`src/rtl/uart_receiver.sv`:
```
// uart_receiver
//   Serial-to-parallel UART receiver: idle-high line, one low start bit,
//   8 data bits LSB first, no parity, at least one high stop bit. Each bit
//   lasts BIT_CLKS clk cycles (even, >= 4). Received bytes are offered to
//   the consumer on a four-phase REQ/ACK handshake.
//
// Ports
//   clk       system clock, rising edge
//   clr       asynchronous active-low reset
//   RCV       serial line (asynchronous to clk, idle high)
//   RCV_ACK   consumer acknowledge for the byte on RCV_DATA
//   RCV_REQ   high while RCV_DATA holds an unacknowledged byte
//   RCV_DATA  last good received byte
//   RCV_ERR   one-cycle pulse on a framing error (stop bit sampled low)
//   RCV_OVR   sticky overrun flag, cleared only by reset
//   state     receive FSM state, for observation
//
// Handshake: RCV_REQ rises together with the RCV_DATA update and RCV_DATA is
// held stable while RCV_REQ=1. RCV_REQ falls on the edge after RCV_ACK is
// sampled high. A new byte is only presented while RCV_REQ=0; the consumer
// must drop RCV_ACK before the next RCV_REQ rises. A byte completing while
// RCV_REQ=1 (including the cycle ACK is sampled) is dropped and flags overrun.
module uart_receiver #(
  parameter int BIT_CLKS = 8
) (
  input  logic       clk,
  input  logic       clr,
  input  logic       RCV,
  input  logic       RCV_ACK,
  output logic       RCV_REQ,
  output logic [7:0] RCV_DATA,
  output logic       RCV_ERR,
  output logic       RCV_OVR,
  output logic [2:0] state
);

  localparam int CW = (BIT_CLKS > 2) ? $clog2(BIT_CLKS) : 1;
  localparam logic [CW-1:0] HALF = CW'(BIT_CLKS / 2 - 1);
  localparam logic [CW-1:0] FULL = CW'(BIT_CLKS - 1);

  typedef enum logic [2:0] {
    IDLE      = 3'd0,
    START     = 3'd1,
    DATA      = 3'd2,
    STOP      = 3'd3,
    WAIT_IDLE = 3'd4
  } state_t;

  state_t          state_q, state_d;
  logic [CW-1:0]   cnt_q, cnt_d;
  logic [2:0]      idx_q, idx_d;
  logic [7:0]      shift_q, shift_d;
  logic            sync1, sync2;
  logic            s;
  logic            accept, overrun, ferr;

  assign s     = sync2;
  assign state = state_q;

  // Two-flop synchronizer; reset to the idle (high) line level so that
  // leaving reset never looks like a start edge.
  always_ff @(posedge clk or negedge clr) begin
    if (!clr) begin
      sync1 <= 1'b1;
      sync2 <= 1'b1;
    end else begin
      sync1 <= RCV;
      sync2 <= sync1;
    end
  end

  always_ff @(posedge clk or negedge clr) begin
    if (!clr) begin
      state_q <= IDLE;
      cnt_q   <= '0;
      idx_q   <= '0;
      shift_q <= '0;
    end else begin
      state_q <= state_d;
      cnt_q   <= cnt_d;
      idx_q   <= idx_d;
      shift_q <= shift_d;
    end
  end

  always_comb begin
    state_d = state_q;
    cnt_d   = cnt_q;
    idx_d   = idx_q;
    shift_d = shift_q;
    accept  = 1'b0;
    overrun = 1'b0;
    ferr    = 1'b0;
    case (state_q)
      IDLE: begin
        // Half a bit to the middle of the start bit.
        if (!s) begin
          cnt_d   = HALF;
          state_d = START;
        end
      end
      START: begin
        if (cnt_q == '0) begin
          if (s) begin
            state_d = IDLE;  // too short to be a start bit
          end else begin
            cnt_d   = FULL;
            idx_d   = 3'd0;
            state_d = DATA;
          end
        end else begin
          cnt_d = cnt_q - CW'(1);
        end
      end
      DATA: begin
        if (cnt_q == '0) begin
          shift_d = {s, shift_q[7:1]};  // LSB arrives first
          cnt_d   = FULL;
          if (idx_q == 3'd7) begin
            state_d = STOP;
          end else begin
            idx_d = idx_q + 3'd1;
          end
        end else begin
          cnt_d = cnt_q - CW'(1);
        end
      end
      STOP: begin
        if (cnt_q == '0) begin
          if (s) begin
            if (RCV_REQ) begin
              overrun = 1'b1;
            end else begin
              accept = 1'b1;
            end
            state_d = IDLE;
          end else begin
            ferr    = 1'b1;
            state_d = WAIT_IDLE;
          end
        end else begin
          cnt_d = cnt_q - CW'(1);
        end
      end
      WAIT_IDLE: begin
        // A stuck-low line must not decode as a stream of 0x00 frames.
        if (s) begin
          state_d = IDLE;
        end
      end
      default: state_d = IDLE;
    endcase
  end

  // Output handshake runs independently of the receive FSM. accept is only
  // raised while RCV_REQ=0, so it never competes with the ACK clear.
  always_ff @(posedge clk or negedge clr) begin
    if (!clr) begin
      RCV_REQ  <= 1'b0;
      RCV_DATA <= 8'h00;
      RCV_ERR  <= 1'b0;
      RCV_OVR  <= 1'b0;
    end else begin
      RCV_ERR <= ferr;
      if (overrun) begin
        RCV_OVR <= 1'b1;
      end
      if (accept) begin
        RCV_REQ  <= 1'b1;
        RCV_DATA <= shift_q;
      end else if (RCV_REQ && RCV_ACK) begin
        RCV_REQ <= 1'b0;
      end
    end
  end

endmodule

```
`config.mk`:
```
export PLATFORM = asap7
export DESIGN_NAME = uart_receiver
export DESIGN_NICKNAME = d
export VERILOG_FILES = /design/src/rtl/uart_receiver.sv
export SDC_FILE = /design/constraint.sdc
export NUM_CORES = 1
export LEC_CHECK = 0
export BUFFER_PORTS_ARGS = -buffer_cell BUFx4_ASAP7_75t_R
export CAP_MARGIN = 20
export CORE_MARGIN = 1.2
export CORE_UTILIZATION = 50
export CORNER = BC
export DETAILED_ROUTE_END_ITERATION = 7
export GPL_TIMING_DRIVEN = 1
export PLACE_DENSITY = 0.71
export SKIP_LAST_GASP = 1
export SLEW_MARGIN = 10
export SYNTH_ARGS = -nofsm -noshare
export SYNTH_HDL_FRONTEND = slang
export SYNTH_SLANG_ARGS = --single-unit
```
`constraint.sdc`:
```
# times in ps, capacitances in fF
create_clock -name clk -period 210 [get_ports clk]
set_input_delay 31.5 -clock clk [delete_from_list [all_inputs] [get_ports clk]]
set_output_delay 31.5 -clock clk [all_outputs]
set_load 5 [all_outputs]
```
# ---- Yosys cells after proc, flatten, opt, wreduce, memory -nomap -nowiden
# Index checks and enable logic that the tools add are counted.
# Widths: inputs -> output; s select.
dict set report op_classes {
  n_addsub 2
  eq_ne 15
  muxes 33
  n_reduce_logical 10
}
# operator count
set op_table {}
lappend op_table {{$mux 3} 16}
lappend op_table {{$ne 2x2->1 const B} 9}
lappend op_table {{$pmux 3 s5} 1}
lappend op_table {{$mux 1} 13}
lappend op_table {{$pmux 3 s4} 1}
lappend op_table {{$eq 3x2->1 const B} 2}
lappend op_table {{$eq 3x3->1 const B} 2}
lappend op_table {{$logic_not 3->1} 2}
lappend op_table {{$pmux 3 s2} 1}
lappend op_table {{$reduce_and 6->1} 1}
lappend op_table {{$reduce_and 5->1} 1}
lappend op_table {{$reduce_and 4->1} 1}
lappend op_table {{$reduce_bool 2->1} 2}
lappend op_table {{$reduce_bool 4->1} 1}
lappend op_table {{$add 3x1->3 const B} 1}
lappend op_table {{$eq 3x1->1 const B} 1}
lappend op_table {{$ne 3x3->1 const B} 1}
lappend op_table {{$sub 3x1->3 const B} 1}
lappend op_table {{$mux 2} 1}
lappend op_table {{$reduce_and 2->1} 1}
lappend op_table {{$logic_and 1x1->1} 1}
dict set report totals {
  register_bits 30
  input_bits 4
  out_inout_bits 14
  wordCells 70
}

# ---- Depth between registers and ports, before layout
# Gate-level depths: netlist of run 1.
dict set report depth {
  depth_word 5
  depth_mapped 6
  mapped_depth_nobuf 4
}

# ---- Least setup slack after synthesis of run 1
# OpenSTA, ideal clock, no wires.
dict set report synth_path {
  path_type {flip-flop to flip-flop}
  start {register cnt_q[0]}
  end {register RCV_DATA[0]}
  setup_time_ps 15.2
  arrival_ps 164.5
  t_required_ps 194.8
  slack_ps 30.3
  path_stages_with_launch 7
  path_buffers 2
  synth_period_minus_slack_ps 179.7
  path_cell_list {DFFASRHQNx1 -> BUFx6f -> AND3x1 -> BUFx6f -> AND5x2 -> NAND2x2 -> AOI21x1}
}
dict set report synth_between {
  elab_chain_len 3
}
# item line_no
set synth_lines {}
lappend synth_lines {{from (decl)} 50} ;# logic [CW-1:0] cnt_q, cnt_d;
lappend synth_lines {{from (signal assigned)} 80} ;# cnt_q <= cnt_d;
lappend synth_lines {{$logic_not 3->1} 129} ;# if (cnt_q == '0) begin
lappend synth_lines {{$mux 1} 129}
lappend synth_lines {{$mux 1} 94} ;# case (state_q)
lappend synth_lines {{to (signal assigned)} 170} ;# RCV_DATA <= shift_q;
lappend synth_lines {{to (decl)} 31} ;# output logic [7:0] RCV_DATA,
# Every way passes these cells.
# A chain may end at the register's enable or synchronous reset.

# ---- Worst setup path in the final report of run 1
dict set report layout_path {
  start {register RCV_REQ}
  end {output port RCV_REQ}
}
# item line_no
set layout_lines {}
lappend layout_lines {{from (decl)} 30} ;# output logic RCV_REQ,
lappend layout_lines {{from (signal assigned)} 159} ;# RCV_REQ <= 1'b0;
lappend layout_lines {{from (signal assigned)} 169} ;# RCV_REQ <= 1'b1;
lappend layout_lines {{from (signal assigned)} 172} ;# RCV_REQ <= 1'b0;
# No word-level cell between the ends.

==> impl_results.md, run 1 <==
- Max-Cap Viols: 0
- Post-synth top cells: DFFASRHQNx1 (30), AOI21x1 (18), INVx1 (18)
- R2r setup slk: 33 ps
- Relative slew margins: 77.1%
- Port buffer count: 17
- DRC: 0
- Fill cells: 228
- Startpoint Class: register
- Slew @ Worst Pin: 73.3 ps
- Main synth FF type: DFFASRHQNx1
- Status: finished, final reports clean
- Rows: 24
- Vias in the first global route: 1310
- Place WS: 38.0 ps
- Drt total wl: 372 µm
- # diodes: 0
- Reg area: 11.4 µm²
- Ports: 18
- Routed WL per cell: 1.52 µm
- Clock tree buffer depth: 2
- Setup TNS: 0 ps
- Leak: 12.2 nW
- Crit path DAT: 154 ps
- Most common cell in the netlist: DFFASRHQNx1
- Die Height: 9.04 µm
- Worst-Skew Late Latency: 36 ps
- Async S/R FF share, synth: 100%
- Final Non-Filler Cells: 244
- VDD IR max: 6320 µV
- Final net count: 199
- Top cell type's share of synthesized area: 51.5%
- Core footprint: 42.7 µm²
- CTS Sinks: 30
- Area contributors post-synth: DFFASRHQNx1 (52%), AOI21x1 (9.5%), AND2x2 (4.8%)
- FMAX: 5.38 GHz
- Seq/Total Area, Yosys: 51.5%
- Util after Layout: 63.5%
- Cell area after synthesis: 22.1 µm²
- Number of vias per cell: 5.89
- Peak per-stage delay on the critical path: 71 ps
- WP buf/inv: 2
- Hold Path Class: input port to register
- GR Util All Layers: 6.24%
- Total number of yosys warnings: 1
- Final Cycle Share: 88.5%
- Kind of critical path: register to output port
- Final Critical Period: 186 ps
- Clock transition at path regs: 21 ps
- Hpwl dp: 286 µm
- Num CTS Buffers: 5
- Vias: 1436
- CP top delay family: flip-flops
- Starting DRT DRC Count: 25
- RD Place Congestion: 0.490
- Worst Setup End Kind: output port
- Worst endpoint required time: 179 ps
- Root Buffer Master: BUFx2
- Final setup margin: 24.2 ps
- Post-CTS Resized: 0
- H-tree depth: 2
- Clock Skew: 2.85 ps
- # setup viols final: 0
- Worst path cell trace: INVx1 > BUFx4
- Cells after DPL: 235
- Synth unique cells: 27
- Die width: 9.04 µm
- Final ANT Viol Nets: 0
- Initial Utilization: 51.7%
- First-pass GRT wire length: 630 µm
- Layout cell share with drive strength beyond 1: 31.6%
- Final Hold Vio Count: 0
- Cells after synthesis: 142
- CTS tree: built
- Slowest CP cell: DFFASRHQNx1
- Final Slew Violations: 0
- P&R area growth vs syn: 22.8%
- Cell type with the largest total area after synthesis: DFFASRHQNx1
- Grt total ovfl: 0
- RSZ-0062 raised after global routing: no
- Largest net degree at the start of global routing: 31
- Power Dens Cells: 40500 nW/µm²
- Full die area: 81.8 µm²
- FF+latch count, synth: 30
- Pre-antenna DRT Iters: 3
- Multi-input logic area: 8.85 µm²
- Max Fanout on Critical Path: 11
- Synthesized area per cell: 0.155 µm²
==> layer usage <==
metal | up-vias | wire [µm] | track usage, %
M4 | 15 | 32 | 2.33
M5 | 0 | 8 | 2.16
M1 | 545 | - | -
M3 | 79 | 189 | 12.0
M2 | 797 | 141 | 14.0
M6 | 0 | 0 | 0
M7 | - | 0 | 0
==> state kept, by name, summed over array words and instances, names as in the netlist <==
register,cells
sync1,1
RCV_REQ,1
shift_q,8
cnt_q,3
RCV_DATA,8
RCV_OVR,1
RCV_ERR,1
idx_q,3
s,1
state,3
==> cell type report <==
| cell class | count | area share, % |
|---|---|---|
| well taps | 48 | 5.16 |
| tie cells | 30 | 4.84 |
| inverters | 20 | 3.34 |
| flip-flops and latches | 30 | 42.0 |
| clock buffers | 8 | 3.12 |
| multi-input cells | 83 | 32.7 |
| repair buffers | 25 | 8.93 |
==> timing repair <==
item / 4_1_cts / 5_1_grt
hold buffers: 1 / 0
endpoints found under the setup margin: 0 / 0
endpoints found under the hold margin: 1 / 0
setup buffers: 0 / 0
==> power breakdown <==
part	internal, W	switching (W)	leakage, nW
Combinational	0.000239	0.000268	8.16
Clock	0.0000912	0.0000727	0.641
Sequential	0.000331	0.0000949	3.43
==> worst paths after layout <==
kind,startpoint,endpoint,cells past startpoint
min in group asynchronous,clr,idx_q[0],1
setup / recovery,RCV_REQ,RCV_REQ,2
hold reg to reg,sync1,s,1
hold / removal,RCV_ACK,RCV_REQ,2
max in group asynchronous,clr,sync1,1
setup reg to reg,state[1],RCV_DATA[4],4
==> metrics by stage <==
step	hold slack, ps	instance area [µm²]	power (W)
finish	2.47	27.1	0.00110
global placement	31.5	26.2	0.000928
detailed placement	31.8	26.2	0.000938
CTS	2.40	27.1	0.00110
global route	0.147	27.1	0.00114
floorplan	5.71	23.3	0.000840
==> logic make-up after synthesis <==
logic type	after synthesis	share of synthesized area (%)
buffers and inverters	28	8.19
AOI/OAI and AO/OA	40	20.5
DFF	30	51.5
and+or+nand+nor	42	18.9
other	1	0.198
xor gates and xnor gates	1	0.727
==> layout by cell type, fill, tap and decap left out, drive strengths merged, types with 4 or more instances in the layout <==
cell / instances
AND2: 12
AND3: 11
AO21: 6
AOI21: 18
BUF: 33
DFFASRHQN: 30
INV: 20
NAND2: 4
OA21: 8
OAI21: 5
OR3: 5
TIEHI: 30
(Power assumes the default switching activity.)
==> run 2: changes to the inputs <==
--- a/config.mk
+++ b/config.mk
@@ -7,6 +7,7 @@
 export LEC_CHECK = 0
 export BUFFER_PORTS_ARGS = -buffer_cell BUFx4_ASAP7_75t_R
 export CAP_MARGIN = 20
+export CORE_ASPECT_RATIO = 1.4
 export CORE_MARGIN = 1.2
 export CORE_UTILIZATION = 50
 export CORNER = BC
==> impl_results.md, run 2 (same netlist as run 1, synthesis figures left out) <==
- Status: finished, final reports clean
- Max-Cap Viols: 0 (unchanged)
- Power Dens Cells: 39900 nW/µm² (-1.4%)
- Setup TNS: 0 ps (unchanged)
- Worst Setup End Kind: output port
- Hold Path Class: input port to register
- Largest net degree at the start of global routing: 31 (unchanged)
- Initial Utilization: 52.5% (+0.79 points)
- Die width: 8.02 µm (-11%)
- Relative slew margins: 76.6% (-0.50 points)
- Pre-antenna DRT Iters: 2 (-1)
- GR Util All Layers: 5.89% (-0.35 points)
- Vias: 1376 (-4.2%)
- Ports: 18 (unchanged)
- Biggest regs: RCV_DATA x8, shift_q x8
- Hpwl dp: 280 µm (-2.1%)
- Port buffer count: 17 (unchanged)
- M3 GRT Util: 12.6% (+0.58 points)
- M2 Use GR: 11.2% (-2.8 points)
- First-pass GRT wire length: 634 µm (+0.63%)
- Worst path cell trace: BUFx3 > INVx1 > BUFx4
- Clock tree buffer depth: 2 (unchanged)
- Final Hold Vio Count: 0 (unchanged)
- Startpoint Class: register
- Most frequent cells in the layout: DFFASRHQNx1 (30), TIEHIx1 (30), INVx1 (18), AOI21x1 (18), BUFx4 (17)
- Rows: 28 (+17%)
- Final Critical Period: 184 ps (-1.54 ps)
- FMAX: 5.43 GHz (+0.84%)
- Post-CTS Resized: 0 (unchanged)
- Drt total wl: 357 µm (-4.0%)
- CTS tree: built
- Full die area: 82.2 µm² (+0.55%)
- CTS Sinks: 30 (unchanged)
- Grt total ovfl: 0 (unchanged)
- Hold buffer count at CTS: 1 (unchanged)
- Design Area, Final: 27.2 µm² (+0.43%)
- M4 usage in global routing: 2.71% (+0.38 points)
- Slew @ Worst Pin: 74.9 ps (+1.59 ps)
- Post-CTS Setup Inserts: 0 (unchanged)
- VDD IR max: 17400 µV (+170%)
- WP buf/inv: 3 (+1)
- Crit path DAT: 153 ps (-2 ps)
- Final Cycle Share: 87.8% (-0.73 points)
- DRC: 0 (unchanged)
- H-tree depth: 2 (unchanged)
- Layout cell share with drive strength beyond 1: 30.9% (-0.70 points)
- Number of vias per cell: 5.50 (-6.5%)
- Kind of critical path: register to output port
- Root Buffer Master: BUFx2
- Worst-Skew Late Latency: 37 ps (about the same)
- Max Fanout on Critical Path: 11 (unchanged)
- Peak per-stage delay on the critical path: 52 ps (-20 ps)
- Leak: 12.2 nW (-0.65%)
- Core footprint: 42.0 µm² (-1.5%)
- Dpl cell area: 26.2 µm² (+0.22%)
- Final Slew Violations: 0 (unchanged)
- CP top delay family: buffers and inverters
- Starting DRT DRC Count: 22 (-12%)
- Die Height: 10.3 µm (+13%)
- P&R area growth vs syn: 23.3%
- Worst endpoint required time: 179 ps (about the same)
- Slowest CP cell: DFFASRHQNx1
- Clock transition at path regs: 21 ps (about the same)
- RD Place Congestion: 0.469 (-4.4%)
- # diodes: 0 (unchanged)
- Final net count: 198 (-0.50%)
- Vias in the first global route: 1435 (+9.5%)
- # setup viols final: 0 (unchanged)
- Num CTS Buffers: 5 (unchanged)
- Util after Layout: 64.7% (+1.2 points)
- Final ANT Viol Nets: 0 (unchanged)
- Clock Skew: 3.29 ps (+0.437 ps)
- Gr busiest metal: M3
- RSZ-0062 raised after global routing: no
- Routed WL per cell: 1.43 µm (-6.3%)
[run 2: report_power, final]
part	total, W	switching, W	internal [W]	leakage [nW]
clock network	0.000167	0.0000714	0.0000959	0.674
logic	0.000481	0.000251	0.000231	8.05
registers	0.000437	0.000106	0.000331	3.43
[run 2: worst register-to-register path, stage by stage (launching register included)]
cell         delay [ps]
DFFASRHQNx1          61
AND3x1               28
AND5x2               42
NAND2x2              24
AOI21x1              14
[run 2: path summary, 6_finish.rpt]
check	from	end	slack [ps]	depth (start not counted)
setup / recovery	state[2]	state[2]	26	3
setup reg to reg	cnt_q[1]	RCV_DATA[0]	27	4
hold / removal	RCV_ACK	RCV_REQ	4	2
hold reg to reg	sync1	s	32	1
min in group asynchronous	clr	cnt_q[1]	14	2
max in group asynchronous	clr	sync1	164	2
[run 2: routing by layer]
metal / vias to the layer above / routed length [µm]
M7: - / 0
M6: 0 / 0
M2: 760 / 126
M3: 61 / 191
M1: 542 / -
M5: 0 / 8
M4: 13 / 31
[run 2: cell type report]
| class | instances | area, µm² |
|---|---|---|
| inverters | 20 | 0.904 |
| multi-input cells | 83 | 8.85 |
| repair buffers | 24 | 2.32 |
| clock buffers | 7 | 0.831 |
| well taps | 56 | 1.63 |
| tie cells | 30 | 1.31 |
| fillers | 250 | 14.8 |
| flip-flops and latches | 30 | 11.4 |
[run 2: metrics by stage]
| stage | instances | setup slack [ps] | power, W | hold WS, ps |
|---|---|---|---|---|
| after floorplan | 171 | 30.3 | 0.000840 | 5.71 |
| after global placement | 241 | 34.6 | 0.000916 | 32.1 |
| after detailed placement | 241 | 31.8 | 0.000927 | 32.3 |
| after CTS | 249 | 25.2 | 0.00109 | 2.86 |
| after global routing | 250 | 17.9 | 0.00113 | 1.31 |
| final | 250 | 25.7 | 0.00109 | 3.51 |
==> run 3: changes to the inputs <==
--- a/config.mk
+++ b/config.mk
@@ -14,6 +14,7 @@
 export DETAILED_ROUTE_END_ITERATION = 7
 export GPL_TIMING_DRIVEN = 1
 export PLACE_DENSITY = 0.71
+export RECOVER_POWER = 25
 export SKIP_LAST_GASP = 1
 export SLEW_MARGIN = 10
 export SYNTH_ARGS = -nofsm -noshare
==> impl_results.md, run 3 (same netlist as run 1, synthesis figures left out) <==
- # diodes: 0 (unchanged)
- Final Non-Filler Cells: 250 (unchanged)
- Cells after DPL: 241 (unchanged)
- DRC: 0 (unchanged)
- # setup viols final: 0 (unchanged)
- Hold Path Class: input port to register
- CTS Sinks: 30 (unchanged)
- Peak per-stage delay on the critical path: 52 ps (about the same)
- Net Sw Power: 0.000428 W (about the same)
- Vias: 1376 (unchanged)
- Worst flop-to-flop path startpoint: cnt_q[1]
- Worst-Skew Late Latency: 37 ps (about the same)
- Ports: 18 (unchanged)
- Critical Path Source: state[2]
- Total Power: 0.00109 W (about the same)
- Clock Skew: 3.29 ps (unchanged)
- Internal: 0.000658 W (about the same)
- Worst path cell trace: BUFx3 > INVx1 > BUFx4
- Rows: 28 (unchanged)
- Drt total wl: 357 µm (unchanged)
- Crit path DAT: 153 ps (about the same)
- Vias in the first global route: 1435 (unchanged)
- Leak: 12.1 nW (-0.27%)
- Layout cell share with drive strength beyond 1: 30.9% (unchanged)
- Hpwl dp: 280 µm (unchanged)
- Startpoint of the worst hold path: RCV_ACK
- Initial Utilization: 52.5% (unchanged)
- Design Area, Final: 27.2 µm² (-0.11%)
- Num CTS Buffers: 5 (unchanged)
- Kind of critical path: register to output port
- Slowest CP cell: DFFASRHQNx1
- First-pass GRT wire length: 634 µm (unchanged)
- Slew @ Worst Pin: 96.6 ps (+21.8 ps)
- Core footprint: 42.0 µm² (unchanged)
- CTS tree: built
- VDD IR max: 17400 µV (about the same)
- Clock tree buffer depth: 2 (unchanged)
- Routed WL per cell: 1.43 µm (unchanged)
- Die Height: 10.3 µm (unchanged)
- H-tree depth: 2 (unchanged)
- Hold endpoint: RCV_REQ
- GR Util All Layers: 5.89% (unchanged)
- Final Slew Violations: 0 (unchanged)
- Max Fanout on Critical Path: 11 (unchanged)
- R2r setup slk: 27 ps (about the same)
- Worst endpoint required time: 179 ps (about the same)
- Sequential power share: 40.3% (about the same)
- Pre-antenna DRT Iters: 2 (unchanged)
- P&R area growth vs syn: 23.2%
- Worst Setup End Kind: output port
- Gate power share: 44.3% (about the same)
- Switching Fraction: 39.4% (about the same)
- Full die area: 82.2 µm² (unchanged)
- FMAX: 5.43 GHz (unchanged)
- Starting DRT DRC Count: 22 (unchanged)
- Final Cycle Share: 87.8% (unchanged)
- Max-Cap Viols: 0 (unchanged)
- Port buffer count: 17 (unchanged)
- Final Critical Period: 184 ps (unchanged)
- Number of vias per cell: 5.50 (unchanged)
- Grt total ovfl: 0 (unchanged)
- Root Buffer Master: BUFx2
- Fill cells: 250 (unchanged)
- Status: finished, final reports clean
- Final net count: 198 (unchanged)
- Reg2Reg Depth: 4 (unchanged)
- Final Hold Vio Count: 0 (unchanged)
- Reg-to-reg endpoint: RCV_DATA[0]
- RSZ-0062 raised after global routing: no
- Most frequent cells in the layout: DFFASRHQNx1 (30), TIEHIx1 (30), INVx1 (18), AOI21x1 (18), BUFx4 (16)
- Relative slew margins: 69.8% (-6.8 points)
- Biggest regs: RCV_DATA x8, shift_q x8
- Setup TNS: 0 ps (unchanged)
- RD Place Congestion: 0.469 (unchanged)
- Clock transition at path regs: 21 ps (about the same)
- Worst Hold Depth: 2 (unchanged)
- Largest net degree at the start of global routing: 31 (unchanged)
- Dpl cell area: 26.2 µm² (unchanged)
- Startpoint Class: register
- Final ANT Viol Nets: 0 (unchanged)
- Power Dens Cells: 39900 nW/µm² (about the same)
- Clk pwr share: 15.4% (about the same)
- Die width: 8.02 µm (unchanged)
==> run 3: cell count changes in the layout (fill, tap and decap cells not counted) <==
cell,change
BUFx4,-1
BUFx2,+1
==> run 3: worst max-delay path by stage <==
stage / to / slack [ps]
after floorplan: RCV_DATA[0] / 30
after CTS: state[2] / 25
after global placement: RCV_DATA[0] / 35
after global routing: state[2] / 18
after detailed placement: RCV_DATA[0] / 32
final: state[2] / 26
==> run 3: worst max-delay path: cells and delay by family (launching register included) <==
family | cells | cell delay [ps]
DFF | 1 | 52
buffers and inverters | 3 | 63
==> run 3: stage by stage <==
| step | setup slack (ps) | hold WS (ps) | utilization (%) |
|---|---|---|---|
| 4_1_cts | 25.2 | 2.86 | 64.6 |
| 5_1_grt | 17.9 | 1.31 | 64.7 |
| 2_1_floorplan | 30.3 | 5.71 | - |
| 6_report | 25.7 | 3.51 | 64.7 |
| 3_5_place_dp | 31.8 | 32.3 | 62.4 |
| 3_3_place_gp | 34.6 | 32.1 | 62.4 |
==> run 3: area by class of cell <==
type / count / area (µm²) / share of cell area, %
sequential: 30 / 11.4 / 41.8
tie: 30 / 1.31 / 4.83
inverter: 20 / 0.904 / 3.32
timing repair buffer: 24 / 2.29 / 8.42
multi-input combinational: 83 / 8.85 / 32.5
clock buffer: 7 / 0.831 / 3.06
tap: 56 / 1.63 / 6.01
==> run 3: repair_timing <==
action / 4_1_cts / 5_1_grt
resized for setup: 0 / 0
hold endpoints to repair: 1 / 1
hold buffers: 1 / 1
setup buffers: 0 / 0
==> run 3: power groups by stage <==
stage / sequential [W] / combinational [W] / clock [W]
2_1_floorplan: 0.000412 / 0.000428 / 0
6_report: 0.000437 / 0.000481 / 0.000167
5_1_grt: 0.000445 / 0.000504 / 0.000177
3_3_place_gp: 0.000441 / 0.000475 / 0
4_1_cts: 0.000438 / 0.000484 / 0.000170
3_5_place_dp: 0.000445 / 0.000482 / 0
==> run 3: routing by layer <==
layer	track usage [%]	vias to the layer above	routed length, µm
M4	2.71	13	31
M6	0	0	0
M3	12.6	61	191
M5	2.09	0	8
M1	-	542	-
M2	11.2	760	126
M7	0	-	0
